===== src/rtl/rtc_display_scanner.sv =====
// rtc_display_scanner: snapshots BCD hh:mm:ss on a load strobe and scans the six
// digits onto a shared 7-segment bus with one-hot enables, colon and sticky error flag.
module rtc_display_scanner #(
   parameter int SCAN_DIV   = 4,
   parameter bit BLANK_LEAD = 1'b1
) (
   input  logic       clk,
   input  logic       rst,
   input  logic [7:0] sec,
   input  logic [7:0] min,
   input  logic [7:0] hr,
   input  logic       load,
   output logic [6:0] seg,
   output logic [5:0] an,
   output logic       colon,
   output logic       bcd_err
);
   logic [7:0]  snap_sec_q, snap_sec_d, snap_min_q, snap_min_d, snap_hr_q, snap_hr_d;
   logic [15:0] pc_q, pc_d;
   logic [2:0]  di_q, di_d;
   logic [6:0]  seg_q, seg_d;
   logic [5:0]  an_q, an_d;
   logic        colon_q, colon_d, err_q, err_d;
   logic        slot_end, bad;
   logic [3:0]  nib;

   function automatic logic [6:0] seg7(input logic [3:0] n);
      case (n)
         4'd0:    seg7 = 7'b1111110;
         4'd1:    seg7 = 7'b0110000;
         4'd2:    seg7 = 7'b1101101;
         4'd3:    seg7 = 7'b1111001;
         4'd4:    seg7 = 7'b0110011;
         4'd5:    seg7 = 7'b1011011;
         4'd6:    seg7 = 7'b1011111;
         4'd7:    seg7 = 7'b1110000;
         4'd8:    seg7 = 7'b1111111;
         4'd9:    seg7 = 7'b1111011;
         default: seg7 = 7'b0000001;
      endcase
   endfunction

   always_comb begin
      snap_sec_d = load ? sec : snap_sec_q;
      snap_min_d = load ? min : snap_min_q;
      snap_hr_d  = load ? hr  : snap_hr_q;
      bad = sec[3:0] > 4'd9 || sec[7:4] > 4'd5 || min[3:0] > 4'd9 || min[7:4] > 4'd5 ||
            hr[3:0] > 4'd9 || hr[7:4] > 4'd2 || (hr[7:4] == 4'd2 && hr[3:0] > 4'd3);
      err_d = err_q | (load & bad);
      slot_end = pc_q == 16'(SCAN_DIV - 1);
      pc_d = slot_end ? '0 : pc_q + 16'd1;
      di_d = slot_end ? ((di_q == 3'd5) ? '0 : di_q + 3'd1) : di_q;
      nib = (di_q == 3'd0) ? snap_sec_q[3:0] :
            (di_q == 3'd1) ? snap_sec_q[7:4] :
            (di_q == 3'd2) ? snap_min_q[3:0] :
            (di_q == 3'd3) ? snap_min_q[7:4] :
            (di_q == 3'd4) ? snap_hr_q[3:0]  : snap_hr_q[7:4];
      // pc==0 is a dark cycle between digits so the previous digit does not ghost
      an_d = (pc_q == '0) ? '0 : 6'd1 << di_q;
      seg_d = (pc_q == '0 || (BLANK_LEAD && di_q == 3'd5 && snap_hr_q[7:4] == 4'd0)) ? '0 : seg7(nib);
      colon_d = ~snap_sec_q[0];
   end

   always_ff @(posedge clk or posedge rst) begin
      if (rst) begin
         snap_sec_q <= '0;
         snap_min_q <= '0;
         snap_hr_q  <= '0;
         pc_q       <= '0;
         di_q       <= '0;
         seg_q      <= '0;
         an_q       <= '0;
         colon_q    <= 1'b0;
         err_q      <= 1'b0;
      end else begin
         snap_sec_q <= snap_sec_d;
         snap_min_q <= snap_min_d;
         snap_hr_q  <= snap_hr_d;
         pc_q       <= pc_d;
         di_q       <= di_d;
         seg_q      <= seg_d;
         an_q       <= an_d;
         colon_q    <= colon_d;
         err_q      <= err_d;
      end
   end

   assign seg     = seg_q;
   assign an      = an_q;
   assign colon   = colon_q;
   assign bcd_err = err_q;
endmodule


===== config.mk =====
export PLATFORM = ihp-sg13g2
export DESIGN_NAME = rtc_display_scanner
export DESIGN_NICKNAME = d
export VERILOG_FILES = /design/src/rtl/rtc_display_scanner.sv
export SDC_FILE = /design/constraint.sdc
export NUM_CORES = 1
export LEC_CHECK = 0
export ABC_AREA = 1
export ABC_CLOCK_PERIOD_IN_PS = 2500
export BUFFER_PORTS_ARGS = -buffer_cell sg13g2_buf_4
export CORE_MARGIN = 20
export CORE_UTILIZATION = 62
export CTS_BUF_LIST = sg13g2_buf_8
export CTS_CLUSTER_DIAMETER = 80
export CTS_CLUSTER_SIZE = 7
export DETAILED_ROUTE_END_ITERATION = 7
export HOLD_SLACK_MARGIN = 0.1
export PLACE_DENSITY_LB_ADDON = 0.25
export REMOVE_ABC_BUFFERS = 1
export SYNTH_ARGS = -nofsm -noshare
export SYNTH_HDL_FRONTEND = slang
export SYNTH_SLANG_ARGS = --single-unit

===== constraint.sdc =====
create_clock -name clk -period 2.5 [get_ports clk]
set_input_delay 0.125 -clock clk [delete_from_list [all_inputs] [get_ports clk]]
set_output_delay 0.125 -clock clk [all_outputs]
set_load 0.02 [all_outputs]

==> flow_metrics.env, run 1 <==
export IMPL_status="finished, violations left"
export IMPL_failed_checks="max-fanout violations"
export IMPL_yosys_top_cells_area="dfrbpq_1, nand2_1, mux2_1, nor2_1, inv_1"
export IMPL_synth_comb_area_leader="simple AND/OR/NAND/NOR gates"
export IMPL_slew_viol_final=0
export IMPL_startpoint_type="flip-flop"
export IMPL_endpoint_kind="flip-flop"
export IMPL_drv_fanout=1
export IMPL_critPathKind="flip-flop to flip-flop"
export IMPL_rr_startpoint="di_q[2]$_DFFE_PP0P_"
export IMPL_dp_hpwl_mm=5.62
export IMPL_fin_skew_ns=0.00584
export IMPL_reg2reg_to="seg[0]$_DFF_PP0_"
export IMPL_cts_buffers=17
export IMPL_fin_hold_ws_ns=0.266
export IMPL_vias=2211
export IMPL_first_pass_iters=4
export IMPL_cap_violations=0
export IMPL_port_buffer_count=41
export IMPL_critPathArrivalTime_ns=1.77
export IMPL_wl_per_cell_um=25.2
export IMPL_fillers=214
export IMPL_r2r_slack_ns=0.82
export IMPL_grt_pass1_vias=2145
export IMPL_pre_cts_slack_ns=0.891
export IMPL_rr_worst_depth=11
export IMPL_fin_nets=387
export IMPL_peakVddDrop_uv=3660
export IMPL_die_x_um=127
export IMPL_rsz0062_at_grt="false"
export IMPL_avgSynthCellArea_um2=17.7
export IMPL_diodes=0
export IMPL_critPathMaxStageDelay_ns=0.31
export IMPL_yosysMostFrequentCell="dfrbpq_1"
export IMPL_dr_wl_metal4_um=558
export IMPL_grt_pass1_wl_mm=13.8
export IMPL_num_tap_cells=0
export IMPL_worst_slew_pin_slew_ns=0.358
export IMPL_synth_simple_area_share_pct=20.1
export IMPL_final_hold_violation_count=0
export IMPL_die_h_um=127
export IMPL_synth_top_area_cell="dfrbpq_1"
export IMPL_grt_usage_pct=7.95
export IMPL_synth_compound_area_share_pct=7.16
export IMPL_timing_slew_headroom_pct=85.7
export IMPL_synthTopCellsByCount="dfrbpq_1, nand2_1, inv_1"
export IMPL_synth_top_cell_area_share_pct=60.3
export IMPL_drt_iter0_drc=151
export IMPL_tns_ns=0
export IMPL_ant_nets=0
export IMPL_hp_class="input port to async pin"
export IMPL_core_um2=7220
export IMPL_synthMuxAreaShare_pct=4.62
export IMPL_path_cells="inv_1 > nor3_1 > inv_1 > nand2_1 > nand3_1 > nand2_1 > nand2_1 > nand2_1 > nand2_1 > o21ai_1 > a21oi_1"
export IMPL_grt_overflow=0
export IMPL_grt_max_degree=17
export IMPL_area_growth_pct=31.9
export IMPL_place_gp_congestion=0.507
export IMPL_root_buffer="buf_8"
export IMPL_synthCells=266
export IMPL_cp_common_cell="nand2_1"
export IMPL_cts_sinks=58
export IMPL_viasPerCell=6.07
export IMPL_metal2Wirelength_mm=4.99
export IMPL_clock_path_buffers=2
export IMPL_antenna_found_initial=0
export IMPL_die_area_um2=16200
export IMPL_synth_xor_area_share_pct=3.39
export IMPL_yosys_warnings=1
export IMPL_power_density_nw_per_um2=355
export IMPL_drc=0
export IMPL_wl_mm=9.16
export IMPL_finalSetupViolCount=0
export IMPL_p_leak_nw=127
export IMPL_fin_crit_sh_pct=67.3
export IMPL_cp_data_required_time_ns=2.58
export IMPL_critPathSlowestCell="nor3_1"
export IMPL_wl_metal3_mm=3.61
export IMPL_critPathMaxFanout=6
export IMPL_setup_slack_ns=0.817
export IMPL_period_minus_slack_ns=1.68
export IMPL_timing_fmax_ghz=0.594
export IMPL_cts_resized=0
export IMPL_synth_area_um2=4710
export IMPL_synth_ff_type="dfrbpq_1"
export IMPL_clk_latency_ns=0.22
export IMPL_path_clk_slew_ns=0.03
export IMPL_cts_tree="done"
export IMPL_synth_seq_cells=58
export IMPL_initial_core_util_pct=65.2
export IMPL_post_route_util_pct=86.0
export IMPL_cts_htree_levels=4
export IMPL_pin_count=42
export IMPL_drive_above_1_share_pct=17.3
export IMPL_num_rows=22
export IMPL_ys_types=22
export IMPL_ys_seq_area_share_pct=60.3
worst max-delay path: cells and delay by family, from the launching register on:
family,cells,cell delay (ns)
AOI/OAI and AO/OA,2,0.32
DFF,1,0.19
and+or+nand+nor,7,0.75
buffers and inverters,2,0.28
logic make-up after synthesis:
family | Yosys count
simple gates | 113
flops | 58
mux | 12
compound gates | 36
buf+inv | 36
xor+xnor | 11
final cells by class:
cell class              instances  area (um2)  area share [%]
clock inverters                 6        32.7           0.526
clock buffers                  17         401            6.46
multi-input cells             172        1660            26.8
repair buffers                 80        1100            17.8
flip-flops and latches         58        2840            45.7
inverters                      31         169            2.72
per-stage QoR:
step / power, W / instance area (um2) / std cells
4_1_cts: 0.00221 / 6190 / 363
2_1_floorplan: 0.00137 / 4670 / 261
5_1_grt: 0.00227 / 6210 / 364
3_3_place_gp: 0.00142 / 5370 / 316
6_report: 0.00221 / 6210 / 364
3_5_place_dp: 0.00142 / 5370 / 316
sequential cells by signal (all words and copies together), names as in the netlist:
name and count:
snap_min_q 8, seg 7, bcd_err 1, colon 1, pc_q 16, an 6, di_q 3, snap_hr_q 8
snap_sec_q 8
cells in the final DEF, fill, tap and decap left out, types with 3 or more instances in the layout:
| master | Yosys | layout |
|---|---|---|
| nor4_1 | 4 | 4 |
| nor3_1 | 6 | 6 |
| nand3_1 | 11 | 11 |
| o21ai_1 | 18 | 18 |
| xor2_1 | 5 | 5 |
| buf_4 | 0 | 41 |
| nand2b_1 | 4 | 4 |
| nand2_1 | 45 | 45 |
| nor2_1 | 25 | 25 |
| buf_8 | 0 | 17 |
| dlygate4sd3_1 | 0 | 25 |
| nor2b_1 | 8 | 8 |
| a22oi_1 | 4 | 4 |
| mux2_1 | 12 | 12 |
| xnor2_1 | 6 | 6 |
| nand4_1 | 3 | 3 |
| dfrbpq_1 | 58 | 58 |
| nor3_2 | 4 | 4 |
| buf_1 | 5 | 14 |
| inv_1 | 31 | 37 |
| a21oi_1 | 13 | 13 |
timing repair:
action,CTS,global route
setup buffers,0,0
hold buffers,24,1
hold endpoints to repair,24,1
worst max-delay path by stage:
| stage | from | cells past startpoint | slack, ns | to |
|---|---|---|---|---|
| detailed placement | pc_q[0]$_DFF_PP0_ | 8 | 0.89 | pc_q[15]$_DFF_PP0_ |
| CTS | pc_q[0]$_DFF_PP0_ | 8 | 0.88 | pc_q[15]$_DFF_PP0_ |
| global placement | di_q[2]$_DFFE_PP0P_ | 13 | 0.97 | seg[6]$_DFF_PP0_ |
| global route | di_q[2]$_DFFE_PP0P_ | 11 | 0.64 | seg[0]$_DFF_PP0_ |
| floorplan | pc_q[0]$_DFF_PP0_ | 8 | 1.12 | pc_q[15]$_DFF_PP0_ |
| finish | di_q[2]$_DFFE_PP0P_ | 11 | 0.82 | seg[0]$_DFF_PP0_ |
power breakdown:
part | internal [W] | switching, W
logic | 0.0000746 | 0.0000656
clock network | 0.000500 | 0.000262
registers | 0.00129 | 0.0000127
layer usage:
metal / GRT usage, % / share of wire (%) / vias to the layer above
Metal1: - / - / 1111
Metal3: 11.0 / 39 / 95
Metal5: 0 / 0 / -
Metal4: 0.118 / 6.1 / 0
Metal2: 22.1 / 54 / 1005
Power figures use the tool's default switching activity.
==> run 2: changes to the inputs <==
--- a/config.mk
+++ b/config.mk
@@ -6,10 +6,10 @@
 export NUM_CORES = 1
 export LEC_CHECK = 0
 export ABC_AREA = 1
-export ABC_CLOCK_PERIOD_IN_PS = 2500
+export ABC_CLOCK_PERIOD_IN_PS = 1400
 export BUFFER_PORTS_ARGS = -buffer_cell sg13g2_buf_4
 export CORE_MARGIN = 20
-export CORE_UTILIZATION = 62
+export CORE_UTILIZATION = 52
 export CTS_BUF_LIST = sg13g2_buf_8
 export CTS_CLUSTER_DIAMETER = 80
 export CTS_CLUSTER_SIZE = 7
==> constraint.sdc (replaced) <==
create_clock -name clk -period 1.4 [get_ports clk]
set_input_delay 0.07 -clock clk [delete_from_list [all_inputs] [get_ports clk]]
set_output_delay 0.07 -clock clk [all_outputs]
set_load 0.02 [all_outputs]
==> run 2 against run 1 <==
Net effect: largest power group unchanged; highest routed layer unchanged; design area is 3.7% higher; non-clock buffer count increased by 20; wire length shrank 9.5%; the flow still finishes with violations (max-fanout violations); fmax rose by 29%.
==> flow_metrics.env, run 2 (synthesis results as in run 1) <==
export IMPL_layout_commonest_cell="dfrbpq_1"
export IMPL_critPathArrivalTime_ns=1.40
export IMPL_status="finished, violations left"
export IMPL_num_rows=24
export IMPL_peakVddDrop_uv=5250
export IMPL_grt_pass1_wl_mm=13.1
export IMPL_drt_iter0_drc=114
export IMPL_cts_sinks=58
export IMPL_root_buffer="buf_8"
export IMPL_rr_startpoint="di_q[0]$_DFFE_PP0P_"
export IMPL_initial_core_util_pct=54.9
export IMPL_endpoint_kind="flip-flop"
export IMPL_cap_violations=0
export IMPL_ant_nets=0
export IMPL_cts_buffers=17
export IMPL_period_minus_slack_ns=1.31
export IMPL_area_growth_pct=36.8
export IMPL_diodes=0
export IMPL_startpoint="di_q[0]$_DFFE_PP0P_"
export IMPL_dp_hpwl_mm=5.91
export IMPL_drc=0
export IMPL_stdcell_area_um2=6440
export IMPL_failed_checks="max-fanout violations"
export IMPL_tns_ns=0
export IMPL_finalSetupViolCount=0
export IMPL_timing_slew_headroom_pct=91.4
export IMPL_core_um2=8580
export IMPL_cts_tree="done"
export IMPL_viasPerCell=5.41
export IMPL_clk_latency_ns=0.22
export IMPL_rr_worst_depth=8
export IMPL_reg2reg_to="seg[5]$_DFF_PP0_"
export IMPL_power_density_nw_per_um2=612
export IMPL_pin_count=42
export IMPL_clock_path_buffers=2
export IMPL_die_area_um2=18300
export IMPL_fin_skew_ns=0.00268
export IMPL_wl_per_cell_um=21.6
export IMPL_slew_viol_final=0
export IMPL_startpoint_type="flip-flop"
export IMPL_first_pass_iters=4
export IMPL_path_clk_slew_ns=0.03
export IMPL_cp_data_required_time_ns=1.49
export IMPL_timing_fmax_ghz=0.764
export IMPL_wl_mm=8.30
export IMPL_grt_overflow=0
export IMPL_grt_usage_pct=6.73
export IMPL_drv_fanout=1
export IMPL_hp_class="input port to async pin"
export IMPL_vias=2077
export IMPL_final_hold_violation_count=0
export IMPL_place_gp_congestion=0.512
export IMPL_die_h_um=135
export IMPL_worst_slew_pin_slew_ns=0.216
export IMPL_fin_nets=407
export IMPL_drive_above_1_share_pct=20.6
export IMPL_largest_reg_flops=16
export IMPL_port_buffer_count=41
export IMPL_grt_pass1_vias=2144
export IMPL_critPathMaxFanout=6
export IMPL_regMostFlops="pc_q"
export IMPL_antenna_found_initial=0
export IMPL_fin_hold_ws_ns=0.222
export IMPL_grt_max_degree=17
export IMPL_num_tap_cells=0
export IMPL_layout_common_cells="dfrbpq_1, nand2_1, buf_4, inv_1, buf_1"
export IMPL_post_dp_cell_area_um2=5470
export IMPL_die_x_um=135
export IMPL_cts_htree_levels=4
export IMPL_post_route_util_pct=75.1
export IMPL_critPathKind="flip-flop to flip-flop"
export IMPL_fin_crit_sh_pct=93.4
export IMPL_r2r_slack_ns=0.09
export IMPL_p_leak_nw=189
-- run 2: cell count changes in the layout (fill, tap and decap cells not counted), sizes merged --
cell,change
buf,+18
dlygate4sd3,+2
-- run 2: report_power, final --
group | internal, W | switching [W] | total (W)
clock | 0.000892 | 0.000465 | 0.00136
combinational | 0.000145 | 0.000114 | 0.000259
sequential | 0.00231 | 0.0000204 | 0.00233
-- run 2: metal layers --
layer | vias to the layer above | GRT usage [%] | wire length [um]
Metal1 | 1153 | - | -
Metal2 | 905 | 17.2 | 4450
Metal3 | 19 | 10.5 | 3720
Metal4 | 0 | 0 | 126
Metal5 | - | 0 | 0
-- run 2: worst max-delay path, stage by stage, from the launching register on --
cell and delay, ns:
dfrbpq_1 0.27, nand3_1 0.23, inv_1 0.15, a21oi_1 0.09, nand2_1 0.06, nand2_2 0.08, o21ai_1 0.18, nor2_1 0.07
nor2_1 0.06
-- run 2: timing repair --
| item | CTS | global route |
|---|---|---|
| gates resized for setup | 1 | 12 |
| pin swaps | 0 | 3 |
| hold endpoints to repair | 25 | 0 |
| endpoints found under the setup margin | 1 | 9 |
| hold buffers | 27 | 0 |
| setup buffers | 0 | 6 |
-- run 2: area by class of cell --
class / count / area [um2]
repair buffers: 100 / 1290
inverters: 31 / 172
fillers: 365 / 2140
clock inverters: 6 / 32.7
clock buffers: 17 / 401
multi-input cells: 172 / 1700
flip-flops and latches: 58 / 2840
-- run 2: stage by stage --
| step | total power, W | setup slack [ns] | cells |
|---|---|---|---|
| 2_1_floorplan | 0.00245 | 0.0190 | 261 |
| 3_3_place_gp | 0.00254 | 0.0595 | 328 |
| 3_5_place_dp | 0.00254 | 0.00589 | 328 |
| 4_1_cts | 0.00396 | 0.00518 | 378 |
| 5_1_grt | 0.00406 | -0.0264 | 384 |
| 6_report | 0.00394 | 0.0919 | 384 |
-- run 2: worst max-delay path by stage --
| stage | to | slack [ns] |
|---|---|---|
| after floorplan | pc_q[15]$_DFF_PP0_ | 0.02 |
| after global placement | seg[5]$_DFF_PP0_ | 0.06 |
| after detailed placement | seg[1]$_DFF_PP0_ | 0.006 |
| after CTS | seg[6]$_DFF_PP0_ | 0.005 |
| after global routing | pc_q[15]$_DFF_PP0_ | -0.03 |
| final | seg[5]$_DFF_PP0_ | 0.09 |
==> run 3: changes to the inputs <==
--- a/config.mk
+++ b/config.mk
@@ -15,8 +15,9 @@
 export CTS_CLUSTER_SIZE = 7
 export DETAILED_ROUTE_END_ITERATION = 7
 export HOLD_SLACK_MARGIN = 0.1
-export PLACE_DENSITY_LB_ADDON = 0.25
+export PLACE_DENSITY = 0.79
 export REMOVE_ABC_BUFFERS = 1
+export SKIP_LAST_GASP = 1
 export SYNTH_ARGS = -nofsm -noshare
 export SYNTH_HDL_FRONTEND = slang
 export SYNTH_SLANG_ARGS = --single-unit
==> run 3 against run 2 <==
Net effect: the run still ends with max-fanout violations unresolved; via count up 5.3%; largest power group unchanged; critical path depth is 4 higher; fmax fell by 2.5%; critical endpoint is now seg[1]$_DFF_PP0_; clock-buffer cell count did not move; worst setup slack got worse by 0.034 ns; worst hold slack lost 0.095 ns; first-iteration DRC count up 5.3%; critical path type unchanged; register-to-register slack got worse by 0.03 ns; die area did not move; combinational power hardly changed; core utilization down 0.063 points.
==> flow_metrics.env, run 3 (synthesis results as in run 1) <==
export IMPL_regMostFlops="pc_q"
export IMPL_layout_commonest_cell="dfrbpq_1"
export IMPL_viasPerCell=5.70
export IMPL_p_sw_share_pct=15.4
export IMPL_status="finished, violations left"
export IMPL_dp_hpwl_mm=5.77
export IMPL_dr_wl_metal4_um=190
export IMPL_cts_buffers=17
export IMPL_grt_pass1_vias=2265
export IMPL_path_delay_family="simple AND/OR/NAND/NOR gates"
export IMPL_period_minus_slack_ns=1.34
export IMPL_fin_hold_ws_ns=0.127
export IMPL_p_leak_nw=192
export IMPL_pin_count=42
export IMPL_first_pass_iters=4
export IMPL_wl_mm=8.50
export IMPL_drc=0
export IMPL_power_density_nw_per_um2=614
export IMPL_peakVddDrop_uv=4640
export IMPL_endpoint="seg[1]$_DFF_PP0_"
export IMPL_cap_violations=0
export IMPL_fin_skew_ns=0.00317
export IMPL_grt_usage_pct=6.88
export IMPL_hp_class="input port to async pin"
export IMPL_cp_data_required_time_ns=1.49
export IMPL_area_growth_pct=36.7
export IMPL_rr_startpoint="di_q[1]$_DFFE_PP0P_"
export IMPL_combPwrFrac_pct=6.5
export IMPL_die_h_um=135
export IMPL_wl_metal3_mm=3.61
export IMPL_path_cells="inv_1 > nand3_1 > buf_2 > nand3_1 > nor2_1 > nor2_1 > nand2_1 > nand2_2 > nand2b_2 > nand2b_1 > nand2_2 > a21oi_2"
export IMPL_critPathArrivalTime_ns=1.43
export IMPL_startpoint_type="flip-flop"
export IMPL_setup_slack_ns=0.0580
export IMPL_largest_reg_flops=16
export IMPL_path_depth=12
export IMPL_ant_nets=0
export IMPL_num_tap_cells=0
export IMPL_cts_htree_levels=4
export IMPL_final_hold_violation_count=0
export IMPL_metal2Wirelength_mm=4.66
export IMPL_die_area_um2=18300
export IMPL_drv_fanout=1
export IMPL_r2r_slack_ns=0.06
export IMPL_clk_latency_ns=0.22
export IMPL_layout_common_cells="dfrbpq_1, nand2_1, buf_4, inv_1, buf_1"
export IMPL_root_buffer="buf_8"
export IMPL_pwr_share_seq_pct=58.9
export IMPL_clock_path_buffers=2
export IMPL_post_route_util_pct=75.0
export IMPL_endpoint_kind="flip-flop"
export IMPL_finalSetupViolCount=0
export IMPL_die_x_um=135
export IMPL_vias=2188
export IMPL_drive_above_1_share_pct=21.9
export IMPL_post_dp_cell_area_um2=5470
export IMPL_core_um2=8580
export IMPL_critPathMaxFanout=5
export IMPL_fillers=357
export IMPL_startpoint="di_q[1]$_DFFE_PP0P_"
export IMPL_stdcell_area_um2=6440
export IMPL_place_gp_congestion=0.517
export IMPL_pre_cts_slack_ns=-0.0517
export IMPL_num_rows=24
export IMPL_fin_nets=407
export IMPL_power_switching_w=0.000608
export IMPL_diodes=0
export IMPL_cp_num_buf_inv=2
export IMPL_antenna_found_initial=0
export IMPL_p_int_w=0.00334
export IMPL_timing_fmax_ghz=0.745
export IMPL_cts_tree="done"
export IMPL_cts_sinks=58
export IMPL_critPathSlowestCell="dfrbpq_2"
export IMPL_pwr_share_clk_pct=34.5
export IMPL_slew_viol_final=0
export IMPL_reg2reg_to="seg[1]$_DFF_PP0_"
export IMPL_critPathKind="flip-flop to flip-flop"
export IMPL_initial_core_util_pct=54.9
export IMPL_failed_checks="max-fanout violations"
export IMPL_port_buffer_count=41
export IMPL_grt_pass1_wl_mm=13.7
export IMPL_worst_slew_pin_slew_ns=0.242
export IMPL_grt_overflow=0
export IMPL_timing_slew_headroom_pct=90.3
export IMPL_drt_iter0_drc=120
export IMPL_grt_max_degree=17
export IMPL_path_clk_slew_ns=0.03
export IMPL_critPathMaxStageDelay_ns=0.23
export IMPL_fin_crit_sh_pct=95.9
export IMPL_wl_per_cell_um=22.1
export IMPL_rr_worst_depth=12
## run 3: per-layer routing
layer	track usage (%)	vias to the layer above	share of wire (%)
Metal1	-	1155	-
Metal2	17.7	985	55
Metal3	10.6	43	42
Metal4	0.0525	5	2.2
Metal5	0	-	0.51
## run 3: through the flow
stage	power [W]	instances	setup TNS [ns]
3_5_place_dp	0.00254	330	-0.145
5_1_grt	0.00407	384	-0.00605
2_1_floorplan	0.00245	261	0
4_1_cts	0.00397	379	0
6_report	0.00395	384	0
3_3_place_gp	0.00253	330	0
## run 3: power by group through the flow
stage	sequential [W]	combinational, W	clock (W)
2_1_floorplan	0.00234	0.000106	0
3_3_place_gp	0.00234	0.000192	0
3_5_place_dp	0.00234	0.000197	0
4_1_cts	0.00233	0.000247	0.00140
5_1_grt	0.00233	0.000281	0.00146
6_report	0.00233	0.000259	0.00136
## run 3: worst min path at each step
stage / from / slack (ns) / to / cells past startpoint
2_1_floorplan: load / 0.14 / snap_min_q[6]$_DFFE_PP0P_ / 1
3_3_place_gp: sec[0] / 0.24 / snap_sec_q[0]$_DFFE_PP0P_ / 3
3_5_place_dp: hr[0] / 0.24 / snap_hr_q[0]$_DFFE_PP0P_ / 3
4_1_cts: rst / 0.13 / snap_hr_q[0]$_DFFE_PP0P_ / 2
5_1_grt: rst / 0.13 / snap_hr_q[0]$_DFFE_PP0P_ / 2
6_report: rst / 0.13 / snap_hr_q[0]$_DFFE_PP0P_ / 2
## run 3: layout make-up
class / count / area, um2 / share of cell area [%]
multi-input cells: 172 / 1710 / 26.6
clock inverters: 6 / 32.7 / 0.507
repair buffers: 100 / 1270 / 19.7
inverters: 31 / 176 / 2.73
flip-flops and latches: 58 / 2850 / 44.2
clock buffers: 17 / 401 / 6.23
## run 3: timing repair
action,in CTS,in global routing
hold buffers,26,0
endpoints found under the setup margin,6,10
gates resized for setup,3,16
endpoints found under the hold margin,25,0
setup buffers,0,5
pin swaps,0,6
## run 3: worst register-to-register path: cells and delay by family, from the launching register on
family          cells  stage delay [ns]
buf+inv             2             0.19
compound gates      1             0.09
simple gates        9             0.70
flops               1             0.23
